**src/rtl/hci_router_reorder_stall.sv**
```systemverilog
`default_nettype none
// ============================================================================
// Module   : hci_router_reorder_stall
// Purpose  : Broadcast router from one multi-channel HCI initiator onto
//            NB_OUT_CHAN TCDM banks. The shared request is rotated by a start
//            offset. Per-bank grant stalls are absorbed: only banks not yet
//            granted are re-requested, early bank responses are buffered, and
//            the initiator sees one all-channel grant plus one aligned
//            response the cycle after the final bank grant.
// Ports    : clk_i, rst_i (sync, active-high), clear_i (sync soft clear)
//            order_i          rotation offset (sampled at transaction start)
//            in_*_i / in_*_o  initiator channels (req/gnt/add/wen/be/data,
//                             r_data/r_valid), flattened per channel
//            out_*_o/out_*_i  bank ports, flattened per bank
//            stall_cnt_o      saturating count of stalled request cycles
// Revision : 1.0 - initial release
// ============================================================================
module hci_router_reorder_stall #(
  parameter int NB_IN_CHAN           = 2,
  parameter int NB_OUT_CHAN          = 2,
  parameter int DW                   = 32,
  parameter int AW                   = 32,
  parameter bit FILTER_WRITE_R_VALID = 1'b0,
  localparam int OW = (NB_OUT_CHAN > 1) ? $clog2(NB_OUT_CHAN) : 1,
  localparam int BW = DW / 8
) (
  input  logic                           clk_i,
  input  logic                           rst_i,
  input  logic                           clear_i,
  input  logic [OW-1:0]                  order_i,
  // initiator side
  input  logic [NB_IN_CHAN-1:0]          in_req_i,
  output logic [NB_IN_CHAN-1:0]          in_gnt_o,
  input  logic [NB_IN_CHAN-1:0][AW-1:0]  in_add_i,
  input  logic [NB_IN_CHAN-1:0]          in_wen_i,
  input  logic [NB_IN_CHAN-1:0][BW-1:0]  in_be_i,
  input  logic [NB_IN_CHAN-1:0][DW-1:0]  in_data_i,
  output logic [NB_IN_CHAN-1:0][DW-1:0]  in_r_data_o,
  output logic [NB_IN_CHAN-1:0]          in_r_valid_o,
  // bank side
  output logic [NB_OUT_CHAN-1:0]         out_req_o,
  input  logic [NB_OUT_CHAN-1:0]         out_gnt_i,
  output logic [NB_OUT_CHAN-1:0][AW-1:0] out_add_o,
  output logic [NB_OUT_CHAN-1:0]         out_wen_o,
  output logic [NB_OUT_CHAN-1:0][BW-1:0] out_be_o,
  output logic [NB_OUT_CHAN-1:0][DW-1:0] out_data_o,
  input  logic [NB_OUT_CHAN-1:0][DW-1:0] out_r_data_i,
  input  logic [NB_OUT_CHAN-1:0]         out_r_valid_i,
  // profiling
  output logic [31:0]                    stall_cnt_o
);

  // --------------------------------------------------------------------------
  // State
  // --------------------------------------------------------------------------
  logic                          busy_q, busy_d;
  logic [OW-1:0]                 order_q, order_d;
  logic [OW-1:0]                 ordr_q;       // offset in force last cycle
  logic [NB_OUT_CHAN-1:0]        granted_q, granted_d;
  logic [NB_OUT_CHAN-1:0]        newgnt_q;
  logic [NB_OUT_CHAN-1:0]        fin_q, fin_d;
  logic                          rv_q, rv_d;
  logic [NB_IN_CHAN-1:0][DW-1:0] resp_q, resp_d;
  logic [31:0]                   stall_q, stall_d;

  logic [OW-1:0]                 w_ord;
  logic [OW:0]                   w_order_ext;
  logic [NB_OUT_CHAN-1:0]        w_newgnt;
  logic                          w_all_done;
  logic                          w_gnt;
  logic                          w_unused;

  // Bank serving channel ch under rotation ord. ch < NB_OUT_CHAN and
  // ord < NB_OUT_CHAN, so a single conditional subtract is a full modulo.
  function automatic int bank_of(input int ch, input logic [OW-1:0] ord);
    int s;
    s = ch + int'(ord);
    if (s >= NB_OUT_CHAN) s = s - NB_OUT_CHAN;
    return s;
  endfunction

  // --------------------------------------------------------------------------
  // Rotation offset: latched value while busy, otherwise order_i reduced
  // modulo NB_OUT_CHAN (order_i < 2*NB_OUT_CHAN, so one subtract suffices).
  // --------------------------------------------------------------------------
  assign w_order_ext = {1'b0, order_i};

  always_comb begin
    if (busy_q) begin
      w_ord = order_q;
    end else if (w_order_ext >= (OW+1)'(NB_OUT_CHAN)) begin
      w_ord = OW'(w_order_ext - (OW+1)'(NB_OUT_CHAN));
    end else begin
      w_ord = order_i;
    end
  end

  // --------------------------------------------------------------------------
  // Request fan-out. Already-granted banks drop their request so that each
  // bank is asked exactly once per transaction. A bank is done when it was
  // granted earlier or is granted now; the request qualification is folded
  // into w_gnt below.
  // --------------------------------------------------------------------------
  always_comb begin
    out_req_o  = '0;
    out_add_o  = '0;
    out_be_o   = '0;
    out_data_o = '0;
    w_all_done = 1'b1;
    for (int b = 0; b < NB_OUT_CHAN; b++) begin
      for (int i = 0; i < NB_IN_CHAN; i++) begin
        if (bank_of(i, w_ord) == b) begin
          out_req_o[b]  = in_req_i[0] & ~granted_q[b];
          out_add_o[b]  = in_add_i[i];
          out_be_o[b]   = in_be_i[i];
          out_data_o[b] = in_data_i[i];
          w_all_done    = w_all_done & (granted_q[b] | out_gnt_i[b]);
        end
      end
    end
  end

  assign out_wen_o = {NB_OUT_CHAN{in_wen_i[0]}};
  assign w_newgnt  = out_req_o & out_gnt_i;
  assign w_gnt     = in_req_i[0] & w_all_done;
  assign in_gnt_o  = {NB_IN_CHAN{w_gnt}};

  // --------------------------------------------------------------------------
  // Response path. Banks answer one cycle after their own grant; ordr_q is
  // the offset of that grant cycle, so it maps a bank back to its channel.
  // Banks granted in the final cycle answer live in the response cycle
  // (fin_q); earlier ones were parked in resp_q.
  // --------------------------------------------------------------------------
  always_comb begin
    resp_d = resp_q;
    for (int b = 0; b < NB_OUT_CHAN; b++) begin
      for (int i = 0; i < NB_IN_CHAN; i++) begin
        if (newgnt_q[b] && (bank_of(i, ordr_q) == b)) begin
          resp_d[i] = out_r_data_i[b];
        end
      end
    end
  end

  always_comb begin
    in_r_data_o = resp_q;
    for (int b = 0; b < NB_OUT_CHAN; b++) begin
      for (int i = 0; i < NB_IN_CHAN; i++) begin
        if (fin_q[b] && (bank_of(i, ordr_q) == b)) begin
          in_r_data_o[i] = out_r_data_i[b];
        end
      end
    end
  end

  assign in_r_valid_o = {NB_IN_CHAN{rv_q}};
  assign stall_cnt_o  = stall_q;

  // --------------------------------------------------------------------------
  // Next-state logic
  // --------------------------------------------------------------------------
  always_comb begin
    busy_d    = busy_q;
    order_d   = order_q;
    granted_d = granted_q;
    if (w_gnt) begin
      busy_d    = 1'b0;
      granted_d = '0;
    end else if (in_req_i[0]) begin
      busy_d    = 1'b1;
      granted_d = granted_q | w_newgnt;
      if (!busy_q) order_d = w_ord;
    end
    fin_d   = w_gnt ? w_newgnt : '0;
    rv_d    = w_gnt & (FILTER_WRITE_R_VALID ? in_wen_i[0] : 1'b1);
    stall_d = stall_q;
    if (in_req_i[0] && !w_gnt && (stall_q != '1)) stall_d = stall_q + 32'd1;
  end

  always_ff @(posedge clk_i) begin
    if (rst_i || clear_i) begin
      busy_q    <= 1'b0;
      order_q   <= '0;
      ordr_q    <= '0;
      granted_q <= '0;
      newgnt_q  <= '0;
      fin_q     <= '0;
      rv_q      <= 1'b0;
      resp_q    <= '0;
      stall_q   <= '0;
    end else begin
      busy_q    <= busy_d;
      order_q   <= order_d;
      ordr_q    <= w_ord;
      granted_q <= granted_d;
      newgnt_q  <= w_newgnt;
      fin_q     <= fin_d;
      rv_q      <= rv_d;
      resp_q    <= resp_d;
      stall_q   <= stall_d;
    end
  end

  // Only channel 0 carries req/wen, and bank r_valid is not needed because
  // bank latency is fixed.
  assign w_unused = ^{in_req_i, in_wen_i, out_r_valid_i};

endmodule
`default_nettype wire

```
**config.mk**
```make
export PLATFORM = ihp-sg13g2
export DESIGN_NAME = hci_router_reorder_stall
export DESIGN_NICKNAME = d
export VERILOG_FILES = /design/src/rtl/hci_router_reorder_stall.sv
export SDC_FILE = /design/constraint.sdc
export NUM_CORES = 1
export LEC_CHECK = 0
export BUFFER_PORTS_ARGS = -buffer_cell sg13g2_buf_2
export CAP_MARGIN = 25
export CORE_ASPECT_RATIO = 1.75
export CORE_MARGIN = 24
export CORE_UTILIZATION = 49
export CTS_CLUSTER_DIAMETER = 80
export CTS_CLUSTER_SIZE = 5
export DETAILED_ROUTE_END_ITERATION = 16
export PLACE_DENSITY = 0.83
export SETUP_SLACK_MARGIN = 0.4
export SYNTH_ARGS = -nofsm -noshare
export SYNTH_HDL_FRONTEND = slang
export SYNTH_SLANG_ARGS = --single-unit
```
**constraint.sdc**
```tcl
create_clock -name clk_i -period 1.4 [get_ports clk_i]
set_input_delay 0.21 -clock clk_i [delete_from_list [all_inputs] [get_ports clk_i]]
set_output_delay 0.21 -clock clk_i [all_outputs]
set_load 0.005 [all_outputs]
```
==> summary.md, run 1 <==
| Metric | Value |
|---|---|
| Status | finished, violations left |
| Failing checks | fanout limit, setup timing |
| Tap cells | 0 |
| TritonCTS Buffers | 17 |
| Worst Setup SP | busy_q |
| Syn Area/Cell | approximately 15 um^2 |
| Gr ovfl total | 0 |
| DRC | 0 |
| First-pass GRT wire length | 84.1 mm |
| Initial DRC count | 1,283 |
| Count of final hold-check violations | 0 |
| NetSw | ~1.8 mW |
| Die H | 277 um |
| Num rows | 59 |
| CTS tree | done |
| Nets | 1,906 |
| Clock group share of total power | 32.8% |
| Worst path required time | roughly 1.2 ns |
| Clock Sinks | about 110 |
| Sequential fraction of the synthesis area | 35.3% |
| PnR Total Power | 8.62 mW |
| Most common library cells after synthesis | mux2_1, nor2_1, nand2_1 |
| WL final | 71.2 mm |
| Synthesized netlist cell count | 983 |
| DIE AREA | 49,600 um^2 |
| Dominant cells by area after synthesis | dfrbpq_1, mux2_1, nor2_1 |
| Final setup fails | roughly 120 |
| DR WL/cell | 41.7 um |
| Worst slew margin | 90.9% |
| Setup ws final | -0.0631 ns |
| Cell with the most instances after synthesis | mux2_1 |
| Area leader, netlist | dfrbpq_1 |
| Switch share | 21.1% |
| P&R area growth vs syn | 69.7% |
| Multi-input logic area | approximately 9700 um^2 |
| Period Utilization, post-route | 105% |
| Clk Latency, worst-skew pair | 0.30 ns |
| Flops & latches, synth | 106 |
| Detailed Routing Iterations Pass 1 | 5 |
| Int Power | 6.80 mW |
| GRT Metal4 Usage | 4.55% |
| Worst R2R Start | stall_cnt_o[14] |
| CP Launch Type | flip-flop |
| Via-to-Cell Ratio | 6.85 |
| Worst setup path category | flip-flop to output pin |
| Post-DRT Antenna Nets | 0 |
| Final clock skew | approximately 0.0094 ns |
| Power Density | ~350 nW/um^2 |
| Htree depth | 4 |
| GR Layer Usage Metal2 | about two fifths |
| Simple-gate share of the synthesized area | 25.5% |
| Warnings from Yosys | 1 |
| CTS clock-pin slew for the worst setup and hold paths | ~0.030 ns |
| Global route hottest layer | Metal2 |
| Xor-xnor portion of the synthesized cell area | less than 1% |
| Final instance area | 25,000 um^2 |
| Starting Density | 50.5% |
| Pins Over Slew Limit | 0 |
| Largest family of logic cells by synthesized area | multiplexers |
| Reg area | 5230 um^2 |
| Root buf cell | buf_8 |
| VDD IR max | 18,400 uV |
| Ant diodes | 0 |
| Achievable frequency | between 600 and 700 MHz |
| Compound-Gate Fraction of Synth Area | 7.57% |
| Io pins | 452 |
| Fill count | 792 |
| Post-synthesis mux area share | about a quarter |
| Fin crit period | approximately 1.5 ns |
| Overall routing resource usage | 15.9% |
| Max-cap violations | 0 |
| Grt Metal3 use | 21.2% |
| Die width | 179 um |
| Util after Layout | 85.7% |
| Dpl cell area | roughly 20,000 um^2 |
| Share of layout cells above drive strength 1 | 50.2% |
| Synth cell types | 35 |
| Comb power frac | 18.9% |
| Core area | 29,100 um^2 |
| Gpl congestion | a little under 0.8 |
| Max-fanout violation count | 1 |
| RSZ-0062 raised after global routing | yes |
| HP Start | out_gnt_i[0] |
| Largest net degree at the start of global routing | 17 |
| LEAKAGE | 580 nW |
| Via count | 11,693 |
| WHS | 0.114 ns |
| Worst EP arrival | 1.25 ns |
| Area of the mapped netlist | 14,700 um^2 |
| Worst setup EP type | output pin |
| Final HPWL DP | roughly 46 mm |
| Vias in the first global route | between 9,000 and 10,000 |
| Worst Tran Pin Value | ~0.23 ns |
| Yosys top cell area share | between 30% and 40% |
| PortBufs | 444 |
| Antenna violations before repair | 0 |
| HP Class | input pin to flip-flop |
| Maximum fanout along the worst path | 8 |
| Sequential share of power | approximately 48% |
| Main synth FF type | dfrbpq_1 |
| Bufs on Longest Clock Path | 2 |
-- power groups by stage --
stage / sequential (mW) / combinational (mW) / clock [mW]
after floorplan: 4.19 / 0.573 / 0
after global placement: 4.19 / 1.22 / 0
after detailed placement: 4.20 / 1.26 / 0
after CTS: 4.16 / 1.38 / 2.80
after global routing: 4.16 / 1.69 / 2.95
final: 4.16 / 1.63 / 2.83
-- state kept, by name (all words and copies together), names as in the netlist --
signal	flops
newgnt_q	2
order_q	1
fin_q	2
busy_q	1
ordr_q	1
rv_q	1
stall_cnt_o	32
resp_q	64
granted_q	2
-- layer usage --
| metal | part of all wire (%) | vias to the layer above | routed length (um) |
|---|---|---|---|
| Metal5 | 0.42 | - | 296 |
| Metal4 | 16 | 56 | 11400 |
| Metal3 | 38 | 1126 | 26900 |
| Metal2 | 46 | 5657 | 32700 |
| Metal1 | - | 4854 | - |
-- cell families (layout without fill, tap and decap cells) --
logic type	Yosys count	count (layout)
other	1	106
multiplexers	209	209
buffers and inverters	103	722
AND/OR/NAND/NOR	455	455
XOR/XNOR	1	1
flip-flops	106	106
AO/OA/AOI/OAI	108	108
-- timing repair --
action / CTS / global route
pin swaps: 63 / 48
setup buffers: 52 / 43
hold buffers: 0 / 0
gates resized for setup: 273 / 233
setup endpoints to repair: 296 / 289
-- worst paths after layout --
| kind | endpoint | slack [ns] | cells past startpoint |
|---|---|---|---|
| setup / recovery | out_add_o[32] | -0.06 | 6 |
| hold / removal | newgnt_q[0] | 0.11 | 3 |
| setup reg to reg | stall_cnt_o[28] | 0.05 | 7 |
| hold reg to reg | newgnt_q[0] | 0.31 | 1 |
-- per-stage QoR --
step | TNS, ns | instances | worst slack (ns)
3_5_place_dp | 0 | 1580 | 0.0587
5_1_grt | -11.30 | 1707 | -0.113
3_3_place_gp | 0 | 1580 | 0.0977
6_report | -2.78 | 1707 | -0.0631
2_1_floorplan | 0 | 1088 | 0.183
4_1_cts | -0.952 | 1664 | -0.0382
-- cells in the final DEF, fill, tap and decap left out, types with 2 or more instances in the layout --
cell type / instances
nand4_1: 12
dfrbpq_2: 21
buf_8: 59
nand2b_2: 2
inv_1: 15
nor4_2: 2
and4_1: 5
nor3_1: 26
and3_1: 3
or2_1: 3
or3_1: 7
tiehi: 106
nor2_2: 30
a22oi_1: 64
and2_1: 12
nor2b_2: 5
mux2_1: 208
buf_16: 57
nor3_2: 48
nand2_1: 21
buf_2: 481
dfrbpq_1: 85
nand2_2: 122
or3_2: 2
buf_1: 102
a221oi_1: 2
nand3_1: 14
nor2_1: 124
a21oi_2: 12
and4_2: 4
and2_2: 2
a21oi_1: 14
nand3b_1: 6
nand2b_1: 4
o21ai_1: 15
buf_4: 7
-- layout make-up --
class	count	area share, %
multi-input combinational	773	38.8
timing repair buffer	680	33.5
sequential	106	21.0
clock buffer	26	3.26
tie	106	3.08
inverter	10	0.225
clock inverter	6	0.131
-- critical path, cell delays in order (launching register included) --
cell and delay (ns):
dfrbpq_2 0.19, mux2_2 0.22, buf_16 0.11, buf_16 0.08, buf_16 0.08, mux2_1 0.17
buf_8 0.10
Note: power is estimated with default switching activity, not from simulation.
==> run 2: changes to the inputs <==
--- a/config.mk
+++ b/config.mk
@@ -5,6 +5,7 @@
 export SDC_FILE = /design/constraint.sdc
 export NUM_CORES = 1
 export LEC_CHECK = 0
+export ABC_AREA = 1
 export BUFFER_PORTS_ARGS = -buffer_cell sg13g2_buf_2
 export CAP_MARGIN = 25
 export CORE_ASPECT_RATIO = 1.75
==> summary.md, run 2 <==
| Metric | Value |
|---|---|
| Vias in the first global route | 10,357 (was 9,998) |
| Cell with the most instances after synthesis | nand2_1 (was mux2_1) |
| Root buf cell | buf_8 (unchanged) |
| CTS tree | done (unchanged) |
| Comb power frac | 25.7% (was 18.9%) |
| First-pass GRT wire length | 79.9 mm (was 84.1 mm) |
| Failing checks | fanout limit, setup timing (unchanged) |
| Area of the mapped netlist | 14,500 um^2 (was 14,700 um^2) |
| Maximum fanout along the worst path | 3 (was 8) |
| Core area | 28,900 um^2 (was 29,100 um^2) |
| Area leader, netlist | dfrbpq_1 (unchanged) |
| DIE AREA | 48,900 um^2 (was 49,600 um^2) |
| Num rows | 59 (unchanged) |
| Most common library cells after synthesis | nand2_1, o21ai_1, a21oi_1 (was mux2_1, nor2_1, nand2_1) |
| Synth cell types | 26 (was 35) |
| Number of hold buffers added after cts | 0 (unchanged) |
| Power Density | 352 nW/um^2 (was 346 nW/um^2) |
| Initial DRC count | 1,678 (was 1,283) |
| Yosys top cell area share | 35.9% (was 35.3%) |
| PortBufs | 444 (unchanged) |
| Ant diodes | 0 (unchanged) |
| Main synth FF type | dfrbpq_1 (unchanged) |
| Worst setup path category | flip-flop to flip-flop (was flip-flop to output pin) |
| Bufs on Longest Clock Path | 2 (unchanged) |
| RSZ-0062 raised after global routing | yes (unchanged) |
| Final HPWL DP | 46.2 mm (was 45.7 mm) |
| Post-synthesis mux area share | 0% (was 25.8%) |
| Commonest non-fill, non-tap cell in the layout | buf_2 (unchanged) |
| Commonest non-fill, non-tap cells in the layout | buf_2, o21ai_1, nand2_1, inv_1, tiehi (was buf_2, mux2_1, nor2_1, nand2_2, tiehi) |
| LEAKAGE | 515 nW (was 580 nW) |
| NetSw | 2.21 mW (was 1.82 mW) |
| Compound-Gate Fraction of Synth Area | 28.6% (was 7.57%) |
| Gr ovfl total | 0 (unchanged) |
| Dominant cells by area after synthesis | dfrbpq_1, o21ai_1, nand2_1 (was dfrbpq_1, mux2_1, nor2_1) |
| Worst Tran Pin Value | 0.257 ns (was 0.228 ns) |
| Die H | 275 um (was 277 um) |
| Io pins | 452 (unchanged) |
| Via-to-Cell Ratio | 6.94 (was 6.85) |
| Die width | 178 um (was 179 um) |
| Antenna violations before repair | 0 (unchanged) |
| Status | finished, violations left (unchanged) |
| VDD IR max | 10,400 uV (was 18,400 uV) |
| Overall routing resource usage | 14.8% (was 15.9%) |
| Final setup fails | 182 (was 118) |
| Htree depth | 4 (unchanged) |
| R2R Setup Slk | -0.27 ns (was 0.05 ns) |
| Achievable frequency | 600 MHz (was 683 MHz) |
| Max-fanout violation count | 1 (unchanged) |
| Nets | 2,203 (was 1,906) |
| Count of final hold-check violations | 0 (unchanged) |
| HP Start | out_gnt_i[1] (was out_gnt_i[0]) |
| Cell Count Post-Placement | 1,880 (was 1,580) |
| WL final | 77.4 mm (was 71.2 mm) |
| Fin crit period | 1.67 ns (was 1.46 ns) |
| CTS clock-pin slew for the worst setup and hold paths | 0.03 ns (about the same) |
| PnR Total Power | 9.38 mW (was 8.62 mW) |
| Final clock skew | 0.0140 ns (was 0.00938 ns) |
| TritonCTS Buffers | 17 (unchanged) |
| Share of layout cells above drive strength 1 | 46.5% (was 50.2%) |
| Pins Over Slew Limit | 0 (unchanged) |
| Max-cap violations | 0 (unchanged) |
| Worst Setup SP | stall_cnt_o[4] (was busy_q) |
| Warnings from Yosys | 1 (unchanged) |
| Largest net degree at the start of global routing | 17 (unchanged) |
| Fin cells | 2,004 (was 1,707) |
| Clock group share of total power | 29.9% (was 32.8%) |
| DP Worst Slack | -0.0308 ns (was 0.0587 ns) |
| Sequential fraction of the synthesis area | 35.9% (was 35.3%) |
| DR WL/cell | 38.6 um (was 41.7 um) |
| Worst R2R Start | stall_cnt_o[4] (was stall_cnt_o[14]) |
| Starting Density | 50.0% (was 50.5%) |
| HP Class | input pin to flip-flop (unchanged) |
| WHS | 0.149 ns (was 0.114 ns) |
| Gpl congestion | 0.748 (was 0.794) |
| Clock Sinks | 106 (unchanged) |
| Worst slew margin | 89.7% (was 90.9%) |
| DRC | 0 (unchanged) |
| Post-DRT Antenna Nets | 0 (unchanged) |
| Setup ws final | -0.268 ns (was -0.0631 ns) |
| Flops & latches, synth | 106 (unchanged) |
| Period Utilization, post-route | 119% (was 105%) |
| Xor-xnor portion of the synthesized cell area | 0% (was 0.0987%) |
| Clk Latency, worst-skew pair | 0.30 ns (about the same) |
| P&R area growth vs syn | 84.3% (was 69.7%) |
| Worst setup EP type | flip-flop (was output pin) |
| Syn Area/Cell | 11.6 um^2 (was 15.0 um^2) |
| Synthesized netlist cell count | 1,243 (was 983) |
| Detailed Routing Iterations Pass 1 | 8 (was 5) |
| Largest family of logic cells by synthesized area | compound AO/OA/AOI/OAI gates (was multiplexers) |
| Worst EP arrival | 1.83 ns (was 1.25 ns) |
| Worst path required time | 1.56 ns (was 1.19 ns) |
| Simple-gate share of the synthesized area | 24.7% (was 25.5%) |
| Switch share | 23.6% (was 21.1%) |
| CP Launch Type | flip-flop (unchanged) |
| Int Power | 7.17 mW (was 6.80 mW) |
| Sequential share of power | 44.4% (was 48.3%) |
| Tap cells | 0 (unchanged) |
| Via count | 13,909 (was 11,693) |
| Number of flip-flops in the largest register | 64 (unchanged) |
| Biggest register | resp_q (unchanged) |
run 2: cell types whose count changed after synthesis, moves of 7 or more:
cell	previous run	this run
and2_1	14	1
nor2_1	152	112
and4_1	8	0
or3_1	7	0
o21ai_1	15	231
inv_1	10	132
a21oi_1	25	146
nand2_1	143	238
nor3_1	74	26
nor2b_1	5	15
mux2_1	209	0
nand4_1	12	4
buf_1	80	97
nand3_1	14	36
run 2: final timing paths:
check	to	depth (start not counted)
hold reg to reg	granted_q[0]	2
hold / removal	granted_q[1]	3
setup reg to reg	stall_cnt_o[8]	17
setup / recovery	stall_cnt_o[8]	17
run 2: power by group through the flow:
stage          sequential [mW]  clock, mW  combinational, mW
2_1_floorplan             4.19          0              0.558
3_3_place_gp              4.20          0               1.37
3_5_place_dp              4.20          0               1.40
4_1_cts                   4.16       2.76               1.77
5_1_grt                   4.16       2.92               2.50
6_report                  4.16       2.81               2.41
run 2: kinds of logic after synthesis:
logic type      count (synthesis)
other cells                     1
flops                         106
buf+inv                       239
compound gates                442
simple gates                  455
run 2: layout make-up:
| cell class | instances | area (um^2) |
|---|---|---|
| timing repair buffer | 727 | 10300 |
| sequential | 106 | 5210 |
| multi-input combinational | 897 | 8740 |
| inverter | 136 | 822 |
| clock inverter | 6 | 32.7 |
| fill | 633 | 2260 |
| clock buffer | 26 | 815 |
| tie | 106 | 769 |
run 2: worst max-delay path, cell delays in order, from the launching register on:
cell and delay [ns]:
dfrbpq_1 0.21, nand2_2 0.06, nor2_2 0.09, nand2_2 0.11, buf_1 0.09, buf_1 0.06
buf_1 0.06, buf_1 0.06, buf_1 0.08, buf_1 0.08, buf_1 0.07, buf_1 0.06
buf_1 0.06, buf_1 0.07, buf_1 0.09, nor2_2 0.10, nor2_1 0.07, nor3_1 0.12
run 2: timing repair:
item,4_1_cts,5_1_grt
pin swaps,24,99
gates resized for setup,206,429
setup buffers,16,76
setup endpoints to repair,288,303
run 2: layer usage:
layer / part of all wire (%) / track usage (%) / routed length, um / up-vias
Metal1: - / - / - / 5620
Metal2: 45 / 38.6 / 34600 / 6594
Metal3: 37 / 20.7 / 28400 / 1653
Metal4: 18 / 1.99 / 14100 / 42
Metal5: 0.29 / 0 / 228 / -
run 2: metrics by stage:
| stage | utilization [%] | setup TNS (ns) | area, um^2 |
|---|---|---|---|
| floorplan | - | 0 | 15300 |
| global placement | 69.9 | 0 | 20200 |
| detailed placement | 70.1 | -0.0825 | 20200 |
| CTS | 78.7 | -3.60 | 22800 |
| global route | 92.2 | -34.32 | 26600 |
| finish | 92.2 | -21.09 | 26600 |
==> run 3: changes to the inputs <==
--- a/config.mk
+++ b/config.mk
@@ -11,6 +11,7 @@
 export CORE_ASPECT_RATIO = 1.75
 export CORE_MARGIN = 24
 export CORE_UTILIZATION = 49
+export CTS_BUF_LIST = sg13g2_buf_16
 export CTS_CLUSTER_DIAMETER = 80
 export CTS_CLUSTER_SIZE = 5
 export DETAILED_ROUTE_END_ITERATION = 16
==> summary.md, run 3 (synthesis results as in run 2) <==
| Metric | Value |
|---|---|
| Root buf cell | buf_16 (was buf_8) |
| CP peak stage delay | 0.26 ns (was 0.21 ns) |
| Overall routing resource usage | 15.0% (was 14.8%) |
| DR WL/cell | 39.7 um (was 38.6 um) |
| Bufs on Longest Clock Path | 2 (unchanged) |
| Via-to-Cell Ratio | 6.98 (was 6.94) |
| Via count | 14,126 (was 13,909) |
| Largest net degree at the start of global routing | 17 (unchanged) |
| Commonest non-fill, non-tap cell in the layout | buf_2 (unchanged) |
| Starting Density | 50.0% (unchanged) |
| Commonest non-fill, non-tap cells in the layout | buf_2, o21ai_1, inv_1, nand2_1, nand2_2 (was buf_2, o21ai_1, nand2_1, inv_1, tiehi) |
| Failing checks | fanout limit, setup timing (unchanged) |
| Die width | 178 um (unchanged) |
| Gpl congestion | 0.748 (unchanged) |
| Max-cap violations | 0 (unchanged) |
| TritonCTS Buffers | 17 (unchanged) |
| DR WL Metal3 | 29.8 mm (was 28.4 mm) |
| Cell family with most CP delay | simple AND/OR/NAND/NOR gates (was buffers and inverters) |
| Top sig layer | Metal5 (unchanged) |
| Htree depth | 4 (unchanged) |
| Die H | 275 um (unchanged) |
| Worst setup EP type | flip-flop (unchanged) |
| WL final | 80.3 mm (was 77.4 mm) |
| DRC | 0 (unchanged) |
| Num rows | 59 (unchanged) |
| RSZ-0062 raised after global routing | yes (unchanged) |
| Biggest register | resp_q (unchanged) |
| Reg area | 5220 um^2 (was 5210 um^2) |
| Final clock skew | 0.0201 ns (was 0.0140 ns) |
| Count of final hold-check violations | 0 (unchanged) |
| Final HPWL DP | 46.2 mm (unchanged) |
| Core area | 28,900 um^2 (unchanged) |
| Period Utilization, post-route | 114% (was 119%) |
| Worst path cell trace | nand2_2 > nor2_2 > nand2_2 > nor2_2 > nand4_1 > buf_1 > nor3_2 > buf_1 > nand4_1 > nand2_1 > nor2b_1 (was nand2_2 > nor2_2 > nand2_2 > buf_1 > buf_1 > buf_1 > buf_1 > buf_1 > buf_1 > buf_1 > buf_1 > buf_1 > buf_1 > buf_1 > nor2_2 > nor2_1 > nor3_1) |
| Status | finished, violations left (unchanged) |
| Dpl cell area | 20,200 um^2 (unchanged) |
| Achievable frequency | 625 MHz (was 600 MHz) |
| Nets | 2,224 (was 2,203) |
| LEAKAGE | 503 nW (was 515 nW) |
| Multi-input logic area | 8890 um^2 (was 8740 um^2) |
| Post-DRT Antenna Nets | 0 (unchanged) |
| Final setup fails | 89 (was 182) |
| Tap cells | 0 (unchanged) |
| Gr ovfl total | 0 (unchanged) |
| Vias in the first global route | 10,507 (was 10,357) |
| Maximum fanout along the worst path | 4 (was 3) |
| Setup ws final | -0.200 ns (was -0.268 ns) |
| Number of hold buffers added after cts | 0 (unchanged) |
| Slowest stage cell on the critical path | nand4_1 (was dfrbpq_1) |
| Pins Over Slew Limit | 0 (unchanged) |
| Power Density | 350 nW/um^2 (was 352 nW/um^2) |
| CTS tree | done (unchanged) |
| First-pass GRT wire length | 80.8 mm (was 79.9 mm) |
| Metal2 wire length | 34.8 mm (was 34.6 mm) |
| Antenna violations before repair | 0 (unchanged) |
| Max-fanout violation count | 1 (unchanged) |
| PortBufs | 444 (unchanged) |
| Worst path bufs/invs | 2 (was 11) |
| HP Class | input pin to flip-flop (unchanged) |
| Detailed Routing Iterations Pass 1 | 5 (was 8) |
| Final instance area | 27,300 um^2 (was 26,600 um^2) |
| DP Worst Slack | -0.0308 ns (unchanged) |
| Worst setup path category | flip-flop to flip-flop (unchanged) |
| Number of flip-flops in the largest register | 64 (unchanged) |
| DIE AREA | 48,900 um^2 (unchanged) |
| Worst Tran Pin Value | 0.260 ns (was 0.257 ns) |
| Share of layout cells above drive strength 1 | 48.6% (was 46.5%) |
| Worst slew margin | 89.6% (was 89.7%) |
| P&R area growth vs syn | 89.1% (was 84.3%) |
| Initial DRC count | 1,803 (was 1,678) |
| Fill count | 517 (was 633) |
| Ant diodes | 0 (unchanged) |
| Worst path required time | 1.51 ns (was 1.56 ns) |
| Clk Latency, worst-skew pair | 0.23 ns (was 0.30 ns) |
| Fin crit period | 1.60 ns (was 1.67 ns) |
| CP Launch Type | flip-flop (unchanged) |
| Worst EP arrival | 1.71 ns (was 1.83 ns) |
| Clock Sinks | 106 (unchanged) |
| Io pins | 452 (unchanged) |
| VDD IR max | 10,400 uV (about the same) |
| WL Metal4 | 15.5 mm (was 14.1 mm) |
| CTS clock-pin slew for the worst setup and hold paths | 0.03 ns (about the same) |
## run 3: cell count changes in the layout (fill, tap and decap cells not counted), moves of 10 or more
cell     change
nand2_1     -19
nand2_2     +19
nor2_1      -11
nor2_2      +11
buf_16      +10
## run 3: area by class of cell
class                           count  area share (%)
Timing Repair Buffer              748            39.4
Tie cell                          106            2.82
Inverter                          136            2.99
Clock buffer                       17            2.82
Multi-Input combinational cell    897            32.6
Sequential cell                   106            19.1
Clock inverter                     15           0.299
## run 3: stage by stage
stage / instances / setup TNS, ns / utilization (%) / hold WS [ns] / total power [mW]
after global placement: 1875 / 0 / 69.9 / 0.281 / 5.56
after detailed placement: 1880 / -0.0825 / 70.1 / 0.293 / 5.60
after floorplan: 1348 / 0 / - / 0.266 / 4.75
after CTS: 1955 / 0 / 79.1 / 0.188 / 8.65
final: 2025 / -6.48 / 94.5 / 0.203 / 9.57
after global routing: 2025 / -13.33 / 94.5 / 0.210 / 9.76
## run 3: metal layers
metal   up-vias  GRT usage, %
Metal3     1718          20.9
Metal2     6674          39.3
Metal4       56          1.92
Metal1     5678             -
Metal5        -             0
## run 3: path summary, 6_finish.rpt
check / from / depth (start not counted) / slack [ns] / end
setup / recovery: stall_cnt_o[6] / 11 / -0.20 / stall_cnt_o[30]
hold / removal: out_gnt_i[0] / 3 / 0.20 / newgnt_q[0]
setup reg to reg: stall_cnt_o[6] / 11 / -0.20 / stall_cnt_o[30]
hold reg to reg: order_q / 2 / 0.31 / order_q
## run 3: power breakdown
part / internal [mW] / total [mW] / switching (mW)
sequential: 4.15 / 4.17 / 0.0194
clock: 1.79 / 2.84 / 1.05
combinational: 1.33 / 2.56 / 1.23
## run 3: worst min-delay path: cells and delay by family
family        cells  cell delay, ns
simple gates      2            0.11
buf+inv           1            0.06
## run 3: what timing repair did
item / in CTS / in global routing
pin swaps: 32 / 89
gates resized for setup: 200 / 498
endpoints found under the setup margin: 287 / 302
setup buffers: 43 / 70
